This run uses the ASAP7 PDK with modified .lib files. The gates' delay, capacitance and power values were changed, so the results differ from those of the original ASAP7. The other PDK files (.lef, .gds, wire RC) are unchanged.

<file path="src/rtl/demux16_serie_pkg.sv">
// Shared definitions for the 16-way serial demultiplexer: FSM encoding and
// start/end write indices for both fill orders.
package demux16_serie_pkg;

  typedef enum logic [1:0] {
    IDLE     = 2'd0,
    CAPTURA  = 2'd1,
    COMPLETO = 2'd2
  } estado_t;

  localparam logic [3:0] INDICE_INICIO_LSB = 4'd0;
  localparam logic [3:0] INDICE_INICIO_MSB = 4'd15;

  function automatic logic [3:0] indice_inicio(input logic msb_primero);
    return msb_primero ? INDICE_INICIO_MSB : INDICE_INICIO_LSB;
  endfunction

  // The last index written in a sequential word is the opposite end of the start.
  function automatic logic [3:0] indice_final(input logic msb_primero);
    return msb_primero ? INDICE_INICIO_LSB : INDICE_INICIO_MSB;
  endfunction

endpackage

</file>
<file path="src/rtl/demux16_indice.sv">
// 4-bit wrapping index counter, counts up (LSB first) or down (MSB first).
// Load to start takes priority over step; result visible the cycle after.
module demux16_indice
  import demux16_serie_pkg::*;
#(
  parameter bit MSB_PRIMERO = 1'b0
) (
  input  logic       clk,
  input  logic       rst_n,
  input  logic       carga,
  input  logic       paso,
  output logic [3:0] cuenta
);

  localparam logic [3:0] INICIO = indice_inicio(MSB_PRIMERO);

  always_ff @(posedge clk or negedge rst_n) begin
    if (!rst_n) begin
      cuenta <= INICIO;
    end else if (carga) begin
      cuenta <= INICIO;
    end else if (paso) begin
      cuenta <= MSB_PRIMERO ? (cuenta - 4'd1) : (cuenta + 4'd1);
    end
  end

endmodule

</file>
<file path="src/rtl/demux16_serie.sv">
// Routes a serial bit into a 16-bit register, addressed or auto-indexed; one-cycle latency.
// Inputs are dropped during the COMPLETO cycle (Ocupado); Paridad only when DEMUX16_PARIDAD_EN.
module demux16_serie
  import demux16_serie_pkg::*;
#(
  parameter bit MSB_PRIMERO = 1'b0
) (
  input  logic        clk,
  input  logic        rst_n,
  input  logic        Din,
  input  logic        Valido,
  input  logic [3:0]  Seleccion,
  input  logic        Modo,
  input  logic        Limpiar,
  output logic [15:0] Qn,
  output logic [3:0]  Indice,
  output logic        Listo,
  output logic        Ocupado,
  output logic        Paridad
);

  localparam logic [3:0] INDICE_FIN = indice_final(MSB_PRIMERO);

  estado_t     estado, estado_sig;
  logic        escribe, secuencial, ultimo;
  logic [3:0]  idx;
  logic [15:0] qn_sig;

  // Direct addressing only applies from IDLE; CAPTURA always follows the counter.
  assign escribe    = Valido && !Limpiar && (estado == IDLE || estado == CAPTURA);
  assign secuencial = escribe && (estado == CAPTURA || Modo);
  assign ultimo     = secuencial && (Indice == INDICE_FIN);
  assign idx        = (estado == IDLE && !Modo) ? Seleccion : Indice;

  always_ff @(posedge clk or negedge rst_n) begin
    if (!rst_n) begin
      estado <= IDLE;
    end else begin
      estado <= estado_sig;
    end
  end

  always_comb begin
    estado_sig = estado;
    if (Limpiar) begin
      estado_sig = IDLE;
    end else begin
      case (estado)
        IDLE:     if (secuencial) estado_sig = ultimo ? COMPLETO : CAPTURA;
        CAPTURA:  if (ultimo) estado_sig = COMPLETO;
        COMPLETO: estado_sig = IDLE;
        default:  estado_sig = IDLE;
      endcase
    end
  end

  always_comb begin
    Listo   = (estado == COMPLETO);
    Ocupado = (estado == COMPLETO);
  end

  always_comb begin
    qn_sig = Qn;
    if (Limpiar) begin
      qn_sig = '0;
    end else if (escribe) begin
      qn_sig[idx] = Din;
    end
  end

  always_ff @(posedge clk or negedge rst_n) begin
    if (!rst_n) begin
      Qn <= '0;
    end else begin
      Qn <= qn_sig;
    end
  end

  demux16_indice #(
    .MSB_PRIMERO(MSB_PRIMERO)
  ) u_indice (
    .clk   (clk),
    .rst_n (rst_n),
    .carga (Limpiar),
    .paso  (secuencial),
    .cuenta(Indice)
  );

`ifdef DEMUX16_PARIDAD_EN
  // Parity is taken from the next Qn so it lands in the same cycle as the word.
  logic paridad_q;
  always_ff @(posedge clk or negedge rst_n) begin
    if (!rst_n) begin
      paridad_q <= 1'b0;
    end else begin
      paridad_q <= ^qn_sig;
    end
  end
  assign Paridad = paridad_q;
`else
  assign Paridad = 1'b0;
`endif

endmodule

</file>
<file path="config.mk">
export PLATFORM = asap7
export DESIGN_NAME = demux16_serie
export DESIGN_NICKNAME = d
export VERILOG_FILES = /design/src/rtl/demux16_serie_pkg.sv /design/src/rtl/demux16_indice.sv /design/src/rtl/demux16_serie.sv
export SDC_FILE = /design/constraint.sdc
export NUM_CORES = 1
export LEC_CHECK = 0
export ABC_AREA = 0
export BUFFER_PORTS_ARGS = -buffer_cell BUFx2_ASAP7_75t_R
export CORE_MARGIN = 2.5
export CORE_UTILIZATION = 50
export CORNER = WC
export DETAILED_ROUTE_END_ITERATION = 12
export GPL_ROUTABILITY_DRIVEN = 0
export GPL_TIMING_DRIVEN = 1
export PLACE_DENSITY = 0.76
export SYNTH_ARGS = -nofsm -noshare
export SYNTH_HDL_FRONTEND = slang
export SYNTH_SLANG_ARGS = --single-unit
export WC_NLDM_LIB_FILES = /design/modified/asap7sc7p5t_AO_RVT_SS_nldm_211120.lib /design/modified/asap7sc7p5t_INVBUF_RVT_SS_nldm_220122.lib /design/modified/asap7sc7p5t_OA_RVT_SS_nldm_211120.lib /design/modified/asap7sc7p5t_SIMPLE_RVT_SS_nldm_211120.lib /design/modified/asap7sc7p5t_SEQ_RVT_SS_nldm_220123.lib
</file>
<file path="constraint.sdc">
# times in ps, capacitances in fF
create_clock -name clk -period 365 [get_ports clk]
set_input_delay 91.25 -clock clk [delete_from_list [all_inputs] [get_ports clk]]
set_output_delay 91.25 -clock clk [all_outputs]
set_load 0.5 [all_outputs]
</file>
<file path="asap7_excerpts/config.mk">
# From asap7/config.mk (excerpt)
# The design's config.mk overrides what is set with ?=.
export DONT_USE_CELLS          = *x1p*_ASAP7* *xp*_ASAP7*
export DONT_USE_CELLS          += SDF* ICG*
export IO_PLACER_H             ?= M4
export IO_PLACER_V             ?= M5
export PLACE_DENSITY ?= 0.60
export MIN_ROUTING_LAYER       ?= M2
export MIN_CLK_ROUTING_LAYER   ?= M4
export MAX_ROUTING_LAYER       ?= M7
</file>
<file path="asap7_excerpts/tech.lef">
# From asap7/lef/asap7_tech_1x_201209.lef (excerpt)
LAYER M1
  TYPE ROUTING ;
  DIRECTION VERTICAL ;
  PITCH 0.036 ;
  WIDTH 0.018 ;
END M1
LAYER M2
  TYPE ROUTING ;
  DIRECTION HORIZONTAL ;
  WIDTH 0.018 ;
  PITCH 0.045 0.036 ;
END M2
LAYER M3
  TYPE ROUTING ;
  DIRECTION VERTICAL ;
  PITCH 0.036 ;
  WIDTH 0.018 ;
END M3
LAYER M4
  TYPE ROUTING ;
  DIRECTION HORIZONTAL ;
  PITCH 0.048 ;
  WIDTH 0.024 ;
END M4
LAYER M5
  TYPE ROUTING ;
  DIRECTION VERTICAL ;
  PITCH 0.048 ;
  WIDTH 0.024 ;
END M5
LAYER M6
  TYPE ROUTING ;
  DIRECTION HORIZONTAL ;
  PITCH 0.064 ;
  WIDTH 0.032 ;
END M6
LAYER M7
  TYPE ROUTING ;
  DIRECTION VERTICAL ;
  PITCH 0.064 ;
  WIDTH 0.032 ;
  TYPE ROUTING ;
  DIRECTION VERTICAL ;
END M7
# From asap7/lef/asap7sc7p5t_28_R_1x_220121a.lef (excerpt)
SITE asap7sc7p5t
  CLASS CORE ;
  SIZE 0.054 BY 0.270 ;
END asap7sc7p5t
</file>
<file path="asap7_excerpts/setRC.tcl">
# From asap7/setRC.tcl (excerpt)
# kohm/um and fF/um, for estimates until the routed wires are extracted.
set_layer_rc -layer M2 -resistance 4.62311E-02 -capacitance 1.84542E-01
set_layer_rc -layer M3 -resistance 3.63251E-02 -capacitance 1.53955E-01
set_layer_rc -layer M4 -resistance 2.03083E-02 -capacitance 1.89434E-01
set_layer_rc -layer M5 -resistance 1.93005E-02 -capacitance 1.71593E-01
set_layer_rc -layer M6 -resistance 1.18619E-02 -capacitance 1.76146E-01
set_layer_rc -layer M7 -resistance 1.25311E-02 -capacitance 1.47030E-01
set_wire_rc -signal -resistance 3.23151E-02 -capacitance 1.73323E-01
set_wire_rc -clock -resistance 5.13971E-02 -capacitance 1.44549E-01
</file>
<file path="asap7_excerpts/modified/cells.lib">
/* modified .lib (not the original values) */
/* Excerpt of the modified library that the flow read. It holds, for a selection of cell families,
   the type with the most total area after synthesis of the first run. Some cells of the worst setup
   path after synthesis of the first run are included. Some of that path's arcs have their delay
   table, with only the index points near the path's slews and loads. Of an arc's conditions, only
   those that set its delay on the path are kept. The other tables are samples, cut to their first
   index points. All files have the units and conditions of the first. Everything else is left out.
   */
/* /design/modified/asap7sc7p5t_AO_RVT_SS_nldm_211120.lib (modified) */
library (asap7sc7p5t_AO_RVT_SS_nldm_211120) {
  delay_model : table_lookup;
  capacitive_load_unit (1,ff);
  leakage_power_unit : "1pW";
  time_unit : "1ps";
  voltage_unit : "1V";
  input_threshold_pct_fall : 50;
  input_threshold_pct_rise : 50;
  nom_voltage : 0.63;
  output_threshold_pct_fall : 50;
  output_threshold_pct_rise : 50;
  slew_lower_threshold_pct_fall : 10;
  slew_lower_threshold_pct_rise : 10;
  slew_upper_threshold_pct_fall : 90;
  slew_upper_threshold_pct_rise : 90;
  lu_table_template (delay_template_7x7_x1) {
    variable_1 : input_net_transition;
    variable_2 : total_output_net_capacitance;
  }
  power_lut_template (power_template_7x7_x1) {
    variable_1 : input_transition_time;
    variable_2 : total_output_net_capacitance;
  }
  cell (AO21x1_ASAP7_75t_R) {
    area : 0.08748;
    leakage_power () {
      value : 2935.85;
    }
    pin (Y) {
      direction : output;
      function : "(A1 * A2) + (B)";
      timing () {
        related_pin : "B";
        timing_sense : positive_unate;
        timing_type : combinational;
        when : "(!A1 * A2)";
        cell_rise (delay_template_7x7_x1) {
          index_1 ("5, 10, 20");
          index_2 ("0.72, 1.44");
          values ( \
            "18.8681, 23.6216", \
            "20.6223, 25.3528", \
            "24.0035, 28.7297" \
          );
        }
      }
      internal_power () {
        related_pin : "B";
        when : "(!A1 * !A2)";
        rise_power (power_template_7x7_x1) {
          index_1 ("5, 10");
          index_2 ("0.72, 1.44, 2.88");
          values ( \
            "0.0957782, 0.0989202, 0.101321", \
            "0.0930038, 0.0962674, 0.0988955" \
          );
        }
      }
    }
    pin (A1) {
      direction : input;
      capacitance : 0.370444;
    }
    pin (A2) {
      direction : input;
      capacitance : 0.380341;
    }
    pin (B) {
      direction : input;
      capacitance : 0.380982;
    }
  }
}
/* /design/modified/asap7sc7p5t_INVBUF_RVT_SS_nldm_220122.lib (modified) */
library (asap7sc7p5t_INVBUF_RVT_SS_nldm_211120) {
  lu_table_template (delay_template_7x7_x1) {
    variable_1 : input_net_transition;
    variable_2 : total_output_net_capacitance;
  }
  cell (BUFx2_ASAP7_75t_R) {
    area : 0.0729;
    pin (Y) {
      direction : output;
      function : "A";
      timing () {
        related_pin : "A";
        timing_sense : positive_unate;
        timing_type : combinational;
        cell_rise (delay_template_7x7_x1) {
          index_1 ("10, 20");
          index_2 ("1.44, 2.88, 5.76");
          values ( \
            "22.3586, 26.8818, 35.0088", \
            "25.4124, 29.8948, 38.1139" \
          );
        }
      }
    }
    pin (A) {
      direction : input;
      capacitance : 0.42546;
    }
  }
  cell (BUFx3_ASAP7_75t_R) {
    area : 0.08748;
    leakage_power () {
      value : 5968.87;
    }
    pin (Y) {
      direction : output;
      function : "A";
      timing () {
        related_pin : "A";
        timing_sense : positive_unate;
        timing_type : combinational;
        cell_rise (delay_template_7x7_x1) {
          index_1 ("20, 40, 80, 160");
          index_2 ("2.88, 5.76, 11.52");
          values ( \
            "26.2455, 31.9361, 42.6874", \
            "31.9818, 37.6468, 48.3904", \
            "40.3607, 46.1754, 57.0012", \
            "52.1531, 58.1567, 68.9361" \
          );
        }
      }
    }
    pin (A) {
      direction : input;
      capacitance : 0.493674;
    }
  }
  cell (INVx1_ASAP7_75t_R) {
    area : 0.04374;
    leakage_power () {
      value : 1435.53;
    }
    pin (Y) {
      direction : output;
      function : "!A";
    }
    pin (A) {
      direction : input;
      capacitance : 0.410924;
    }
  }
  cell (INVx5_ASAP7_75t_R) {
    area : 0.10206;
    pin (Y) {
      direction : output;
      function : "!A";
      timing () {
        related_pin : "A";
        timing_sense : negative_unate;
        timing_type : combinational;
        cell_fall (delay_template_7x7_x1) {
          index_1 ("10, 20, 40");
          index_2 ("2.88, 5.76, 11.52");
          values ( \
            "9.48139, 12.5876, 18.6094", \
            "12.6296, 16.4024, 22.4858", \
            "16.8939, 22.3293, 30.2931" \
          );
        }
      }
    }
    pin (A) {
      direction : input;
      capacitance : 1.91543;
    }
  }
}
/* /design/modified/asap7sc7p5t_OA_RVT_SS_nldm_211120.lib (modified) */
library (asap7sc7p5t_OA_RVT_SS_nldm_211120) {
  lu_table_template (delay_template_7x7_x1) {
    variable_1 : input_net_transition;
    variable_2 : total_output_net_capacitance;
  }
  cell (OA31x2_ASAP7_75t_R) {
    area : 0.2187;
    leakage_power () {
      value : 3529.08;
    }
    pin (Y) {
      direction : output;
      function : "(A1 * B1) + (A2 * B1) + (A3 * B1)";
      timing () {
        related_pin : "A1";
        timing_sense : positive_unate;
        timing_type : combinational;
        cell_rise (delay_template_7x7_x1) {
          index_1 ("5, 10");
          index_2 ("1.44, 2.88, 5.76");
          values ( \
            "27.2952, 31.6661, 39.0739", \
            "28.2952, 32.6796, 40.0631" \
          );
        }
      }
    }
    pin (A1) {
      direction : input;
      capacitance : 0.697978;
    }
    pin (A2) {
      direction : input;
      capacitance : 0.701598;
    }
    pin (A3) {
      direction : input;
      capacitance : 0.853476;
    }
    pin (B1) {
      direction : input;
      capacitance : 0.396234;
    }
  }
}
/* /design/modified/asap7sc7p5t_SIMPLE_RVT_SS_nldm_211120.lib (modified) */
library (asap7sc7p5t_SIMPLE_RVT_SS_nldm_211120) {
  lu_table_template (delay_template_7x7_x1) {
    variable_1 : input_net_transition;
    variable_2 : total_output_net_capacitance;
  }
  power_lut_template (power_template_7x7_x1) {
    variable_1 : input_transition_time;
    variable_2 : total_output_net_capacitance;
  }
  cell (AND4x1_ASAP7_75t_R) {
    area : 0.10206;
    leakage_power () {
      value : 2088.93;
    }
    pin (Y) {
      direction : output;
      function : "(A * B * C * D)";
      timing () {
        related_pin : "B";
        timing_sense : positive_unate;
        timing_type : combinational;
        cell_rise (delay_template_7x7_x1) {
          index_1 ("10, 20, 40");
          index_2 ("0.72, 1.44, 2.88");
          values ( \
            "37.699, 43.5114, 53.3033", \
            "39.6617, 45.5306, 55.2972", \
            "43.9253, 49.6592, 59.4075" \
          );
        }
      }
      internal_power () {
        related_pin : "D";
        rise_power (power_template_7x7_x1) {
          index_1 ("5, 10");
          index_2 ("0.72, 1.44, 2.88");
          values ( \
            "0.147472, 0.151554, 0.156866", \
            "0.144146, 0.147843, 0.153244" \
          );
        }
      }
    }
    pin (A) {
      direction : input;
      capacitance : 0.425857;
    }
    pin (B) {
      direction : input;
      capacitance : 0.393425;
    }
    pin (C) {
      direction : input;
      capacitance : 0.390628;
    }
    pin (D) {
      direction : input;
      capacitance : 0.40539;
    }
  }
  cell (NAND3x1_ASAP7_75t_R) {
    area : 0.16038;
    leakage_power () {
      value : 2273.29;
    }
    pin (Y) {
      direction : output;
      function : "(!A) + (!B) + (!C)";
      timing () {
        related_pin : "A";
        timing_sense : negative_unate;
        timing_type : combinational;
        cell_rise (delay_template_7x7_x1) {
          index_1 ("5, 10");
          index_2 ("0.72, 1.44, 2.88");
          values ( \
            "12.0842, 16.3919, 24.3671", \
            "13.3265, 17.5607, 25.7841" \
          );
        }
      }
    }
    pin (A) {
      direction : input;
      capacitance : 0.928081;
    }
    pin (B) {
      direction : input;
      capacitance : 0.901755;
    }
    pin (C) {
      direction : input;
      capacitance : 0.861846;
    }
  }
  cell (NOR2x1_ASAP7_75t_R) {
    area : 0.08748;
    leakage_power () {
      value : 1893.54;
    }
    pin (Y) {
      direction : output;
      function : "(!A * !B)";
      timing () {
        related_pin : "A";
        timing_sense : negative_unate;
        timing_type : combinational;
        cell_rise (delay_template_7x7_x1) {
          index_1 ("5, 10, 20");
          index_2 ("0.72, 1.44");
          values ( \
            "14.6419, 19.5245", \
            "16.3556, 21.2745", \
            "19.3223, 24.2779" \
          );
        }
      }
    }
    pin (A) {
      direction : input;
      capacitance : 0.723958;
    }
    pin (B) {
      direction : input;
      capacitance : 0.735854;
    }
  }
  cell (OR3x1_ASAP7_75t_R) {
    area : 0.08748;
    leakage_power () {
      value : 1730.51;
    }
    pin (Y) {
      direction : output;
      function : "(A) + (B) + (C)";
      timing () {
        related_pin : "B";
        timing_sense : positive_unate;
        timing_type : combinational;
        cell_fall (delay_template_7x7_x1) {
          index_1 ("5, 10, 20, 40");
          index_2 ("1.44, 2.88, 5.76");
          values ( \
            "56.5482, 67.2012, 85.479", \
            "57.8578, 68.5055, 86.7996", \
            "60.3445, 70.998, 89.2977", \
            "65.4976, 76.1058, 94.4247" \
          );
        }
      }
    }
    pin (A) {
      direction : input;
      capacitance : 0.516228;
    }
    pin (B) {
      direction : input;
      capacitance : 0.480249;
    }
    pin (C) {
      direction : input;
      capacitance : 0.480739;
    }
  }
  cell (TIEHIx1_ASAP7_75t_R) {
    area : 0.04374;
    leakage_power () {
      value : 2.69716;
    }
    pin (H) {
      direction : output;
      function : "1";
    }
  }
  cell (XNOR2x2_ASAP7_75t_R) {
    area : 0.16038;
    leakage_power () {
      value : 4985.54;
    }
    pin (Y) {
      direction : output;
      function : "(A * B) + (!A * !B)";
      timing () {
        related_pin : "A";
        timing_sense : positive_unate;
        timing_type : combinational;
        when : "B";
        cell_rise (delay_template_7x7_x1) {
          index_1 ("5, 10");
          index_2 ("1.44, 2.88, 5.76");
          values ( \
            "22.5581, 26.7212, 33.9144", \
            "23.4943, 27.6589, 34.8527" \
          );
        }
      }
    }
    pin (A) {
      direction : input;
      capacitance : 0.902191;
    }
    pin (B) {
      direction : input;
      capacitance : 0.858791;
    }
  }
}
/* /design/modified/asap7sc7p5t_SEQ_RVT_SS_nldm_220123.lib (modified) */
library (asap7sc7p5t_SEQ_RVT_SS_nldm_220123) {
  lu_table_template (delay_template_7x7) {
    variable_1 : input_net_transition;
    variable_2 : total_output_net_capacitance;
  }
  power_lut_template (passive_power_template_7x1) {
    variable_1 : input_transition_time;
  }
  cell (DFFASRHQNx1_ASAP7_75t_R) {
    area : 0.37908;
    leakage_power () {
      value : 6086.67;
    }
    pin (QN) {
      direction : output;
      function : "IQN";
      timing () {
        related_pin : "CLK";
        timing_sense : non_unate;
        timing_type : rising_edge;
        cell_rise (delay_template_7x7) {
          index_1 ("5, 10");
          index_2 ("1.44, 2.88, 5.76");
          values ( \
            "91.8961, 106.727, 131.273", \
            "93.9385, 108.765, 133.31" \
          );
        }
      }
    }
    pin (CLK) {
      direction : input;
      capacitance : 0.360205;
      internal_power () {
        when : "(!D * !RESETN * !SETN * !QN)";
        rise_power (passive_power_template_7x1) {
          index_1 ("5, 10");
          values ( \
            "0.250476, 0.248621" \
          );
        }
      }
    }
    pin (D) {
      direction : input;
      capacitance : 0.438083;
    }
    pin (RESETN) {
      direction : input;
      capacitance : 0.584341;
    }
    pin (SETN) {
      direction : input;
      capacitance : 0.85192;
    }
    ff (IQN,IQNN) {
      clear : "!SETN";
      clocked_on : "CLK";
      next_state : "!D";
      preset : "!RESETN";
    }
  }
}
</file>
(results with the modified .lib)
# The excerpt's cells in the synthesized netlist of the first run
# synth_cell_usage
lib_cell	count	area_um2
DFFASRHQNx1	22	8.340
AND4x1	21	2.143
AO21x1	20	1.750
BUFx3	19	1.662
NOR2x1	17	1.487
OR3x1	15	1.312
INVx1	27	1.181
BUFx2	11	0.802
NAND3x1	4	0.642
OA31x2	1	0.219
XNOR2x2	1	0.160
INVx5	1	0.102
TIEHIx1	1	0.044
types not in the excerpt (18)	36	4.359
total	196	24.203

# Cell delays on the worst setup path before layout of the first run
# OpenSTA, ideal clock, no wires.
# synth_launch
kind	register to register
launch_clock_arrival_ps	0.0
# synth_path_arcs
lib_cell	pins	edge_in_out	in_slew_ps	fanout	load_fF	arc_delay_ps
DFFASRHQNx1	CLK->QN	rise->rise	0.0	1	1.83	93.8
BUFx12f	A->Y	rise->rise	51.9	10	7.35	31.3
INVx5	A->Y	rise->fall	14.7	6	3.00	11.1
OR3x1	B->Y	fall->fall	10.7	6	2.72	67.5
AOI21x1	A2->Y	fall->rise	45.3	7	3.59	41.7
BUFx3	A->Y	rise->rise	64.1	10	5.07	41.4
AND4x1	B->Y	rise->rise	26.8	1	0.38	38.3
AO21x1	B->Y	rise->rise	17.2	1	0.43	21.1
BUFx2	A->Y	rise->rise	13.1	1	0.44	20.2
# synth_path_end
arrival_time_ps	366.4
required_time_ps	329.1
slack_ps	-37.2

(results with the modified .lib)
==> results of run 1 <==
[placed cells by master, fill, tap and decap left out, drive strengths merged]
cell type,count
BUF,60
INV,30
DFFASRHQN,22
TIEHI,22
AND4,21
AO21,20
NOR2,17
OR3,15
AND2,5
NAND2,5
OR4,4
NAND3,4
AND3,4
AO31,3
OR2,2
AO221,2
AOI221,2
AOI21,1
AND5,1
OA31,1
OA21,1
OR5,1
XNOR2,1
AO22,1
AOI22,1
TIELO,1
[layout make-up]
class	instances	share of cell area, %
multi-input combinational	112	40.7
sequential	22	28.4
timing repair buffer	57	16.7
tap	50	4.97
inverter	29	4.72
tie	23	3.43
clock buffer	3	0.745
clock inverter	1	0.298
[sequential cells by signal, indices dropped and copies added (netlist names)]
name and flops:
Qn 16, u_indice.cuenta 4, estado 2
[stage by stage]
| step | instance area, um^2 | hold slack (ps) | power, mW | TNS (ps) |
|---|---|---|---|---|
| 2_1_floorplan | 25.4 | 60.2 | 0.0656 | -494 |
| 3_3_place_gp | 28.8 | 106 | 0.0759 | -168 |
| 3_5_place_dp | 28.8 | 107 | 0.0763 | -202 |
| 4_1_cts | 29.3 | 26.5 | 0.107 | -188 |
| 5_1_grt | 29.4 | 28.5 | 0.110 | -420 |
| 6_report | 29.4 | 26.6 | 0.106 | -210 |
[metal layers]
metal | vias to the layer above | share of wire (%)
M7 | - | 0
M1 | 729 | -
M6 | 0 | 0
M5 | 0 | 3.4
M4 | 17 | 12
M2 | 992 | 36
M3 | 92 | 48
[power groups by stage]
stage / sequential [mW] / combinational, mW / clock [mW]
final: 0.0391 / 0.0363 / 0.0306
after global routing: 0.0391 / 0.0379 / 0.0326
after CTS: 0.0391 / 0.0360 / 0.0317
after detailed placement: 0.0404 / 0.0359 / 0
after global placement: 0.0403 / 0.0355 / 0
after floorplan: 0.0405 / 0.0251 / 0
[repair_timing]
item | CTS | global route
gates cloned | 0 | 0
gates resized for setup | 6 | 0
setup buffers | 0 | 1
pin swaps | 23 | 5
endpoints found under the setup margin | 22 | 22
[worst paths after layout]
check                      startpoint         to  depth (start not counted)
setup / recovery            estado[1]     Qn[12]                          6
hold / removal                  rst_n     Qn[11]                          1
setup reg to reg            estado[1]     Qn[12]                          6
hold reg to reg                 Qn[4]      Qn[4]                          2
max in group asynchronous       rst_n  estado[0]                          1
min in group clk               Valido  estado[0]                          3
[kinds of logic after synthesis]
logic type,Yosys count
buffers and inverters,60
AOI/OAI and AO/OA,32
and+or+nand+nor,79
DFF,22
other,2
xor gates and xnor gates,1
==> out/metrics.yaml, run 1 <==
floorplan:
  core_region_area_um2: 46.7
  die_h_um: 12.0
  initial_core_util_pct: 51.9
  dieWidth_um: 12.0
  ios: 33
  row_count: 25
  die_area_um2: 143
logic_synthesis:
  ys_top_cells_by_count: "INVx1 (27), DFFASRHQNx1 (22), AND4x1 (21), AO21x1 (20), BUFx3 (19)"
  synth_top_cell_by_area: "DFFASRHQNx1"
  synthSimpleGateAreaFrac_pct: 31.7
  synth_cell_types: 31
  synth-warning-count: 1
  synth-seq-area-share_pct: 34.5
  synthCells: 196
  ys_ff_latch: 22
  synthXorXnorAreaFrac_pct: 0.663
  synth.most_common_cell: "INVx1"
  synth_comb_area_leader: "simple AND/OR/NAND/NOR gates"
  synth_fa_ha_area_share_pct: 0
  ys.flop_type: "DFFASRHQNx1"
  yosys-top-cells-area: "DFFASRHQNx1 (34%), AND4x1 (8.9%), AO21x1 (7.2%), BUFx3 (6.9%), NOR2x1 (6.1%)"
  synth.top_cell.area_share_pct: 34.5
  synth_compound_area_share_pct: 16.0
  synthArstFlopShare_pct: 100
  syn_avg_cell_area_um2: 0.123
  syn-cell-area_um2: 24.2
cells_and_area:
  fillers: 286
  seq_area_um2: 8.34
  area_growth_pct: 21.3
  fin_cells: 297
  drive_above_1_share_pct: 32.0
  final_nets: 258
  n_antenna_cell: 0
  multiInputGateArea_um2: 12.0
  utilization_pct: 62.9
clock_tree:
  clkSinkCount: 22
  htreeDepth: 1
  clkLatencyLatePin_ps: 58
  clkTransAtPathRegs_ps: 49
  cts_tree: "built"
  cts_hold_buf: 0
  cts_buffer_depth: 2
  root_buffer: "BUFx2"
  numCtsBuffers: 3
route:
  wl_m2_um: 180
  viasPerCell: 6.16
  wire_per_inst_um: 1.67
  ant_nets: 0
  first_pass_iters: 4
  route.m4.wl_um: 61
  drcViolationCount: 0
  drt_iter0_drc: 60
  vias: 1830
  wl_m3_um: 237
  finalWirelength_um: 497
timing:
  rsz0062_at_grt: "yes"
  finalSetupViolCount: 19
  maxSlewHeadroom_pct: 64.5
  skew_ps: 5.36
  fin_crit_ps: 383
  fmax_ghz: 2.61
  finalMaxSlewViolations: 0
  hold_violations: 0
  period_share_pct: 105
  tightest_slew_ps: 114
  timing.final.ws_setup_ps: -18.0
place:
  portBuffers: 31
  dp_slack_ps: -18.3
  place.detailed.hpwl_um: 398
  dp.cells: 292
setup_path:
  end_kind: "register"
  critPathBufInv: 2
  cp.required_ps: 424
  cp.arrival_ps: 442
  crit_type: "reg -> reg"
  cp_cell_sequence: "BUFx3 > INVx8 > OR4x1 > AO221x1 > OR3x1 > AO21x1"
  path_max_fanout: 5
  r2r_setup_slack_ps: -18
  cp_top_family: "simple AND/OR/NAND/NOR gates"
  crit_path_top_delay_cell: "DFFASRHQNx1"
  cp-start-kind: "register"
  max_stage_delay_ps: 103
grt:
  grt.total_usage_pct: 4.22
  grt_max_degree: 23
  m3_usage_pct: 8.35
  grt_overflow: 0
  grt_first_pass_wirelength_um: 782
  grt_use_m4_pct: 2.15
  grtUsagem2_pct: 8.91
  grt_busiest_layer: "M2"
  grt_pass1_vias: 1621
power:
  clkPwrFrac_pct: 28.9
  switching_share_pct: 29.6
  leakage_nw: 628
  powerDensity_nw_per_um2: 3610
  p_int_uw: 74.0
  switchingPower_uw: 31.4
  p_comb_share_pct: 34.2
  seq_power_share_pct: 36.9
  ir_worst_vdd_mv: 1.16
run_status:
  violations: "negative setup slack"
  status: "finished, violations left"
min_path:
  hold_path.class: "in -> async"
run:
  maxCapViolCount: 0
Note: power is estimated with default switching activity, not from simulation.
==> inputs of run 2 (changes only) <==
Settings changed: CTS_BUF_LIST set to BUFx8_ASAP7_75t_R, PLACE_DENSITY 0.76 to 0.74.
Clock period 365 ps to 420 ps, I/O delays scaled along.
(results with the modified .lib)
==> run 2 against run 1 <==
Against the previous run:
- the flow now finishes without violations
- non-clock buffer count fell by 18
- worst setup slack improved by 40 ps
- via count fell by 7.7%
- fmax fell by 3.7%
- cell count fell by 6.1%
- combinational power fell by 27%
- global-route usage fell by 0.068 points
- count of clock-buffer cells in the layout did not move
- clock power rose by 71%
- worst hold slack improved by 28 ps
- routed wire length fell by 4.4%
- critical path depth did not move
- largest power group is now clock
==> out/metrics.yaml, run 2 (synthesized netlist as in run 1, its figures left out) <==
timing:
  hold-worst-slack_ps: 54.6  # +28.0 ps
  finalMaxSlewViolations: 0  # unchanged
  finalSetupViolCount: 0  # -19
  skew_ps: 2.46  # -2.90 ps
  fin_crit_ps: 398  # +14.7 ps
  hold_violations: 0  # unchanged
  period_share_pct: 94.7  # -10 points
  fmax_ghz: 2.51  # -3.7%
  tightest_slew_ps: 107  # -6.96 ps
  maxSlewHeadroom_pct: 66.6  # +2.2 points
  fin_setup_tns_ps: 0  # +210 ps
  rsz0062_at_grt: "no"
route:
  wire_per_inst_um: 1.70  # +1.7%
  first_pass_iters: 2  # -2
  ant_nets: 0  # unchanged
  wl_m3_um: 213  # -10%
  viasPerCell: 6.06  # -1.7%
  vias: 1690  # -7.7%
  finalWirelength_um: 475  # -4.4%
  highest_layer: "M5"
  drt_iter0_drc: 72  # +20%
  drcViolationCount: 0  # unchanged
  wl_m2_um: 187  # +3.9%
  route.m4.wl_um: 56  # -8.2%
floorplan:
  core_region_area_um2: 46.7  # unchanged
  row_count: 25  # unchanged
  die_h_um: 12.0  # unchanged
  dieWidth_um: 12.0  # unchanged
  ios: 33  # unchanged
  initial_core_util_pct: 51.9  # unchanged
  die_area_um2: 143  # unchanged
power:
  leakage_nw: 530  # -16%
  powerDensity_nw_per_um2: 4110  # +14%
  ir_worst_vdd_mv: 1.55  # +33%
clock_tree:
  htreeDepth: 1  # unchanged
  cts_resized: 0  # -6
  cts_buffer_depth: 2  # unchanged
  numCtsBuffers: 3  # unchanged
  cts_hold_buf: 0  # unchanged
  clkLatencyLatePin_ps: 53  # -5 ps
  root_buffer: "BUFx8"
  clkTransAtPathRegs_ps: 20  # -29 ps
  clkSinkCount: 22  # unchanged
  cts_tree: "built"
  postCtsSetupRepairBufs: 0  # unchanged
cells_and_area:
  largestRegisters: "Qn (16), u_indice.cuenta (4), estado (2)"
  largest_reg_flops: 16  # unchanged
  area_growth_pct: 13.8
  top_register: "Qn"
  final_nets: 240  # -7.0%
  fin_cells: 279  # -6.1%
  n_antenna_cell: 0  # unchanged
  drive_above_1_share_pct: 25.8  # -6.2 points
  final_cell_mix: "BUFx2 (31), INVx1 (27), DFFASRHQNx1 (22), TIEHIx1 (22), AND4x1 (21)"
  layout_commonest_cell: "BUFx2"
place:
  place.detailed.hpwl_um: 378  # -4.9%
  portBuffers: 31  # unchanged
  dp.cells: 275  # -5.8%
setup_path:
  end_kind: "register"
  cp.arrival_ps: 418  # -24 ps
  crit_type: "reg -> reg"
  cp_cell_sequence: "BUFx3 > INVx5 > OR4x1 > AND5x1 > AND4x1 > AO21x1"
  max_stage_delay_ps: 92  # -11 ps
  cp-start-kind: "register"
  cp.required_ps: 440  # +17 ps
  path_max_fanout: 10  # +5
  crit_path_top_delay_cell: "DFFASRHQNx1"
grt:
  grt_pass1_vias: 1541  # -4.9%
  grt_first_pass_wirelength_um: 755  # -3.5%
  grt_max_degree: 23  # unchanged
  grt.total_usage_pct: 4.15  # -0.068 points
  grt_overflow: 0  # unchanged
run_status:
  status: "completed"
min_path:
  hold_path.class: "in -> async"
run:
  maxCapViolCount: 0  # unchanged
## run 2: worst paths after layout
path,startpoint,cells after the start,endpoint,slack (ps)
worst max-delay path,estado[1],6,Qn[4],22
worst min-delay path,rst_n,1,Qn[14],55
worst max register to register,estado[1],6,Qn[4],22
worst min register to register,Qn[14],2,Qn[14],115
max in group asynchronous,rst_n,1,u_indice.cuenta[0],337
min in group clk,Din,3,Qn[14],104
## run 2: metrics by stage
stage	utilization [%]	instance area [um^2]	total power, mW	setup slack, ps
2_1_floorplan	-	25.1	0.0565	17.8
3_3_place_gp	57.7	26.9	0.0614	23.4
3_5_place_dp	57.7	26.9	0.0615	19.4
4_1_cts	59.0	27.5	0.114	24.6
5_1_grt	59.0	27.5	0.117	11.3
6_report	59.0	27.5	0.113	22.3
## run 2: worst max-delay path, delay by kind of cell, from the launching register on
kind / cells / cell delay, ps
simple gates: 3 / 188
flops: 1 / 92
compound gates: 1 / 22
buf+inv: 2 / 59
## run 2: layout make-up
cell class              count  area [um^2]
fillers                   299         19.1
clock inverters             1       0.0875
well taps                  50         1.46
inverters                  29         1.34
tie cells                  23         1.01
flip-flops and latches     22         8.34
multi-input cells         112         11.7
clock buffers               3        0.525
repair buffers             39         3.08
## run 2: report_power, final
group	switching, mW	internal, mW	total, mW
Clock	0.0141	0.0380	0.0522
Sequential	0.000464	0.0339	0.0344
Combinational	0.0123	0.0138	0.0265
Total	0.0269	0.0857	0.113
## run 2: metal layers
metal,vias to the layer above,GRT usage [%]
M7,-,0
M5,0,1.17
M6,0,0
M1,693,-
M2,892,9.09
M4,16,2.29
M3,89,7.74
==> inputs of run 3 (changes only) <==
Settings changed: CORE_UTILIZATION 50 to 25, PLACE_DENSITY 0.74 to unset.
(results with the modified .lib)
==> run 3 against run 2 <==
Against the previous run:
- utilization is 29 points lower
- cell count is 7.2% higher
- sequential cell count stayed put
- largest cell class unchanged
- power is 0.51% lower
- fmax is 0.77% lower
- highest routed layer unchanged
- non-clock buffer count stayed put
- global-route usage is 1.4 points lower
- critical path depth is 1 lower
- via count is 5.1% higher
- first-iteration DRC count is 24% lower
- clock skew is 0.16 ps lower
- sequential share of layout area is 0.50 points lower
==> out/metrics.yaml, run 3 (synthesized netlist as in run 1, its figures left out) <==
floorplan:
  ios: 33  # unchanged
  dieWidth_um: 14.8  # +24%
  die_h_um: 14.8  # +24%
  die_area_um2: 220  # +54%
  initial_core_util_pct: 26.2  # -26 points
  core_region_area_um2: 92.4  # +98%
  row_count: 35  # +40%
clock_tree:
  cts_resized: 0  # unchanged
  clkTransAtPathRegs_ps: 20  # about the same
  clkSinkCount: 22  # unchanged
  htreeDepth: 1  # unchanged
  numCtsBuffers: 3  # unchanged
  root_buffer: "BUFx8"
  clkLatencyLatePin_ps: 54  # about the same
  postCtsSetupRepairBufs: 0  # unchanged
  cts_tree: "built"
  cts_hold_buf: 0  # unchanged
  cts_buffer_depth: 2  # unchanged
setup_path:
  cp.required_ps: 442  # +2 ps
  reg2reg_to: "Qn[5]"
  path_max_fanout: 8  # -2
  cp_cell_sequence: "INVx5 > OR4x1 > AND5x1 > AND4x1 > AO21x1"
  crit_path_start: "estado[1]"
  crit_type: "reg -> reg"
  cp-start-kind: "register"
  r2r_cells: 5  # -1
  crit_path_top_delay_cell: "DFFASRHQNx1"
  end_kind: "register"
  r2r_setup_slack_ps: 19  # -3 ps
  r2r_start: "estado[1]"
  cp.arrival_ps: 423  # +5 ps
  endpoint: "Qn[5]"
  max_stage_delay_ps: 129  # +36 ps
route:
  first_pass_iters: 4  # +2
  vias: 1776  # +5.1%
  drcViolationCount: 0  # unchanged
  viasPerCell: 5.94  # -1.9%
  wire_per_inst_um: 1.76  # +3.3%
  ant_nets: 0  # unchanged
  finalWirelength_um: 526  # +11%
  drt_iter0_drc: 55  # -24%
power:
  leakage_nw: 524  # -1.2%
  ir_worst_vdd_mv: 1.80  # +17%
  powerDensity_nw_per_um2: 4020  # -2.2%
timing:
  tightest_slew_ps: 112  # +5.60 ps
  maxSlewHeadroom_pct: 64.9  # -1.7 points
  fmax_ghz: 2.50  # -0.77%
  rsz0062_at_grt: "no"
  fin_setup_tns_ps: 0  # unchanged
  finalSetupViolCount: 0  # unchanged
  fin_crit_ps: 401  # +3.07 ps
  period_share_pct: 95.4  # +0.73 points
  skew_ps: 2.30  # -0.158 ps
  hold_violations: 0  # unchanged
  finalMaxSlewViolations: 0  # unchanged
cells_and_area:
  area_growth_pct: 15.7
  fillers: 459  # +54%
  largestRegisters: "Qn (16), u_indice.cuenta (4), estado (2)"
  drive_above_1_share_pct: 25.8  # unchanged
  n_antenna_cell: 0  # unchanged
  largest_reg_flops: 16  # unchanged
  final_nets: 240  # unchanged
  layout_commonest_cell: "BUFx2"
  top_register: "Qn"
  utilization_pct: 30.3  # -29 points
  final_cell_mix: "BUFx2 (31), INVx1 (27), DFFASRHQNx1 (22), TIEHIx1 (22), AND4x1 (21)"
run_status:
  status: "completed"
min_path:
  hold_path.class: "in -> async"
place:
  portBuffers: 31  # unchanged
  place.detailed.hpwl_um: 423  # +12%
grt:
  grt.total_usage_pct: 2.79  # -1.4 points
  grt_pass1_vias: 1546  # +0.32%
  grt_max_degree: 23  # unchanged
  grt_first_pass_wirelength_um: 809  # +7.2%
  grt_overflow: 0  # unchanged
run:
  maxCapViolCount: 0  # unchanged
-- run 3: final cells by class --
cell class	instances	area [um^2]	area share, %
Timing Repair Buffer	39	2.96	10.6
Clock buffer	3	0.525	1.87
Tap cell	70	2.04	7.29
Inverter	29	1.34	4.79
Clock inverter	1	0.0875	0.312
Multi-Input combinational cell	112	11.7	41.8
Tie cell	23	1.01	3.59
Sequential cell	22	8.34	29.8
-- run 3: report_power, final --
part           switching (mW)  internal (mW)  total [mW]  leakage [nW]
registers            0.000459         0.0338      0.0344          61.2
logic                  0.0123         0.0130      0.0257           439
clock network          0.0144         0.0380      0.0525          23.8
-- run 3: metrics by stage --
stage	area, um^2	instances	setup slack [ps]	total power, mW	hold slack [ps]
floorplan	25.1	217	17.8	0.0565	73.9
global placement	27.4	295	16.9	0.0607	115
detailed placement	27.4	295	15.0	0.0608	116
CTS	28.0	299	21.7	0.114	57.5
global route	28.0	299	10.0	0.116	59.0
finish	28.0	299	19.2	0.113	54.9
-- run 3: routing by layer --
metal / routed length, um / GRT usage [%] / part of all wire, % / vias up
M1: - / - / - / 693
M2: 220 / 6.20 / 42 / 966
M3: 224 / 4.77 / 43 / 102
M4: 68 / 2.12 / 13 / 15
M5: 13 / 0.623 / 2.5 / 0
M6: 0 / 0 / 0 / 0
M7: 0 / 0 / 0 / -
-- run 3: critical path, delay by kind of cell, from the launching register on --
| family | cells | cell delay (ps) |
|---|---|---|
| buf+inv | 1 | 26 |
| simple gates | 3 | 190 |
| compound gates | 1 | 22 |
| flops | 1 | 129 |
-- run 3: how the worst min path moves through the flow --
stage                             from                  to  slack [ps]  cells past startpoint
global route                     rst_n  u_indice.cuenta[0]          59                      1
detailed placement               Qn[9]               Qn[9]         116                      2
CTS                              rst_n  u_indice.cuenta[1]          58                      1
floorplan                        rst_n               Qn[0]          74                      0
global placement    u_indice.cuenta[3]  u_indice.cuenta[3]         115                      2
finish                           rst_n  u_indice.cuenta[2]          55                      1
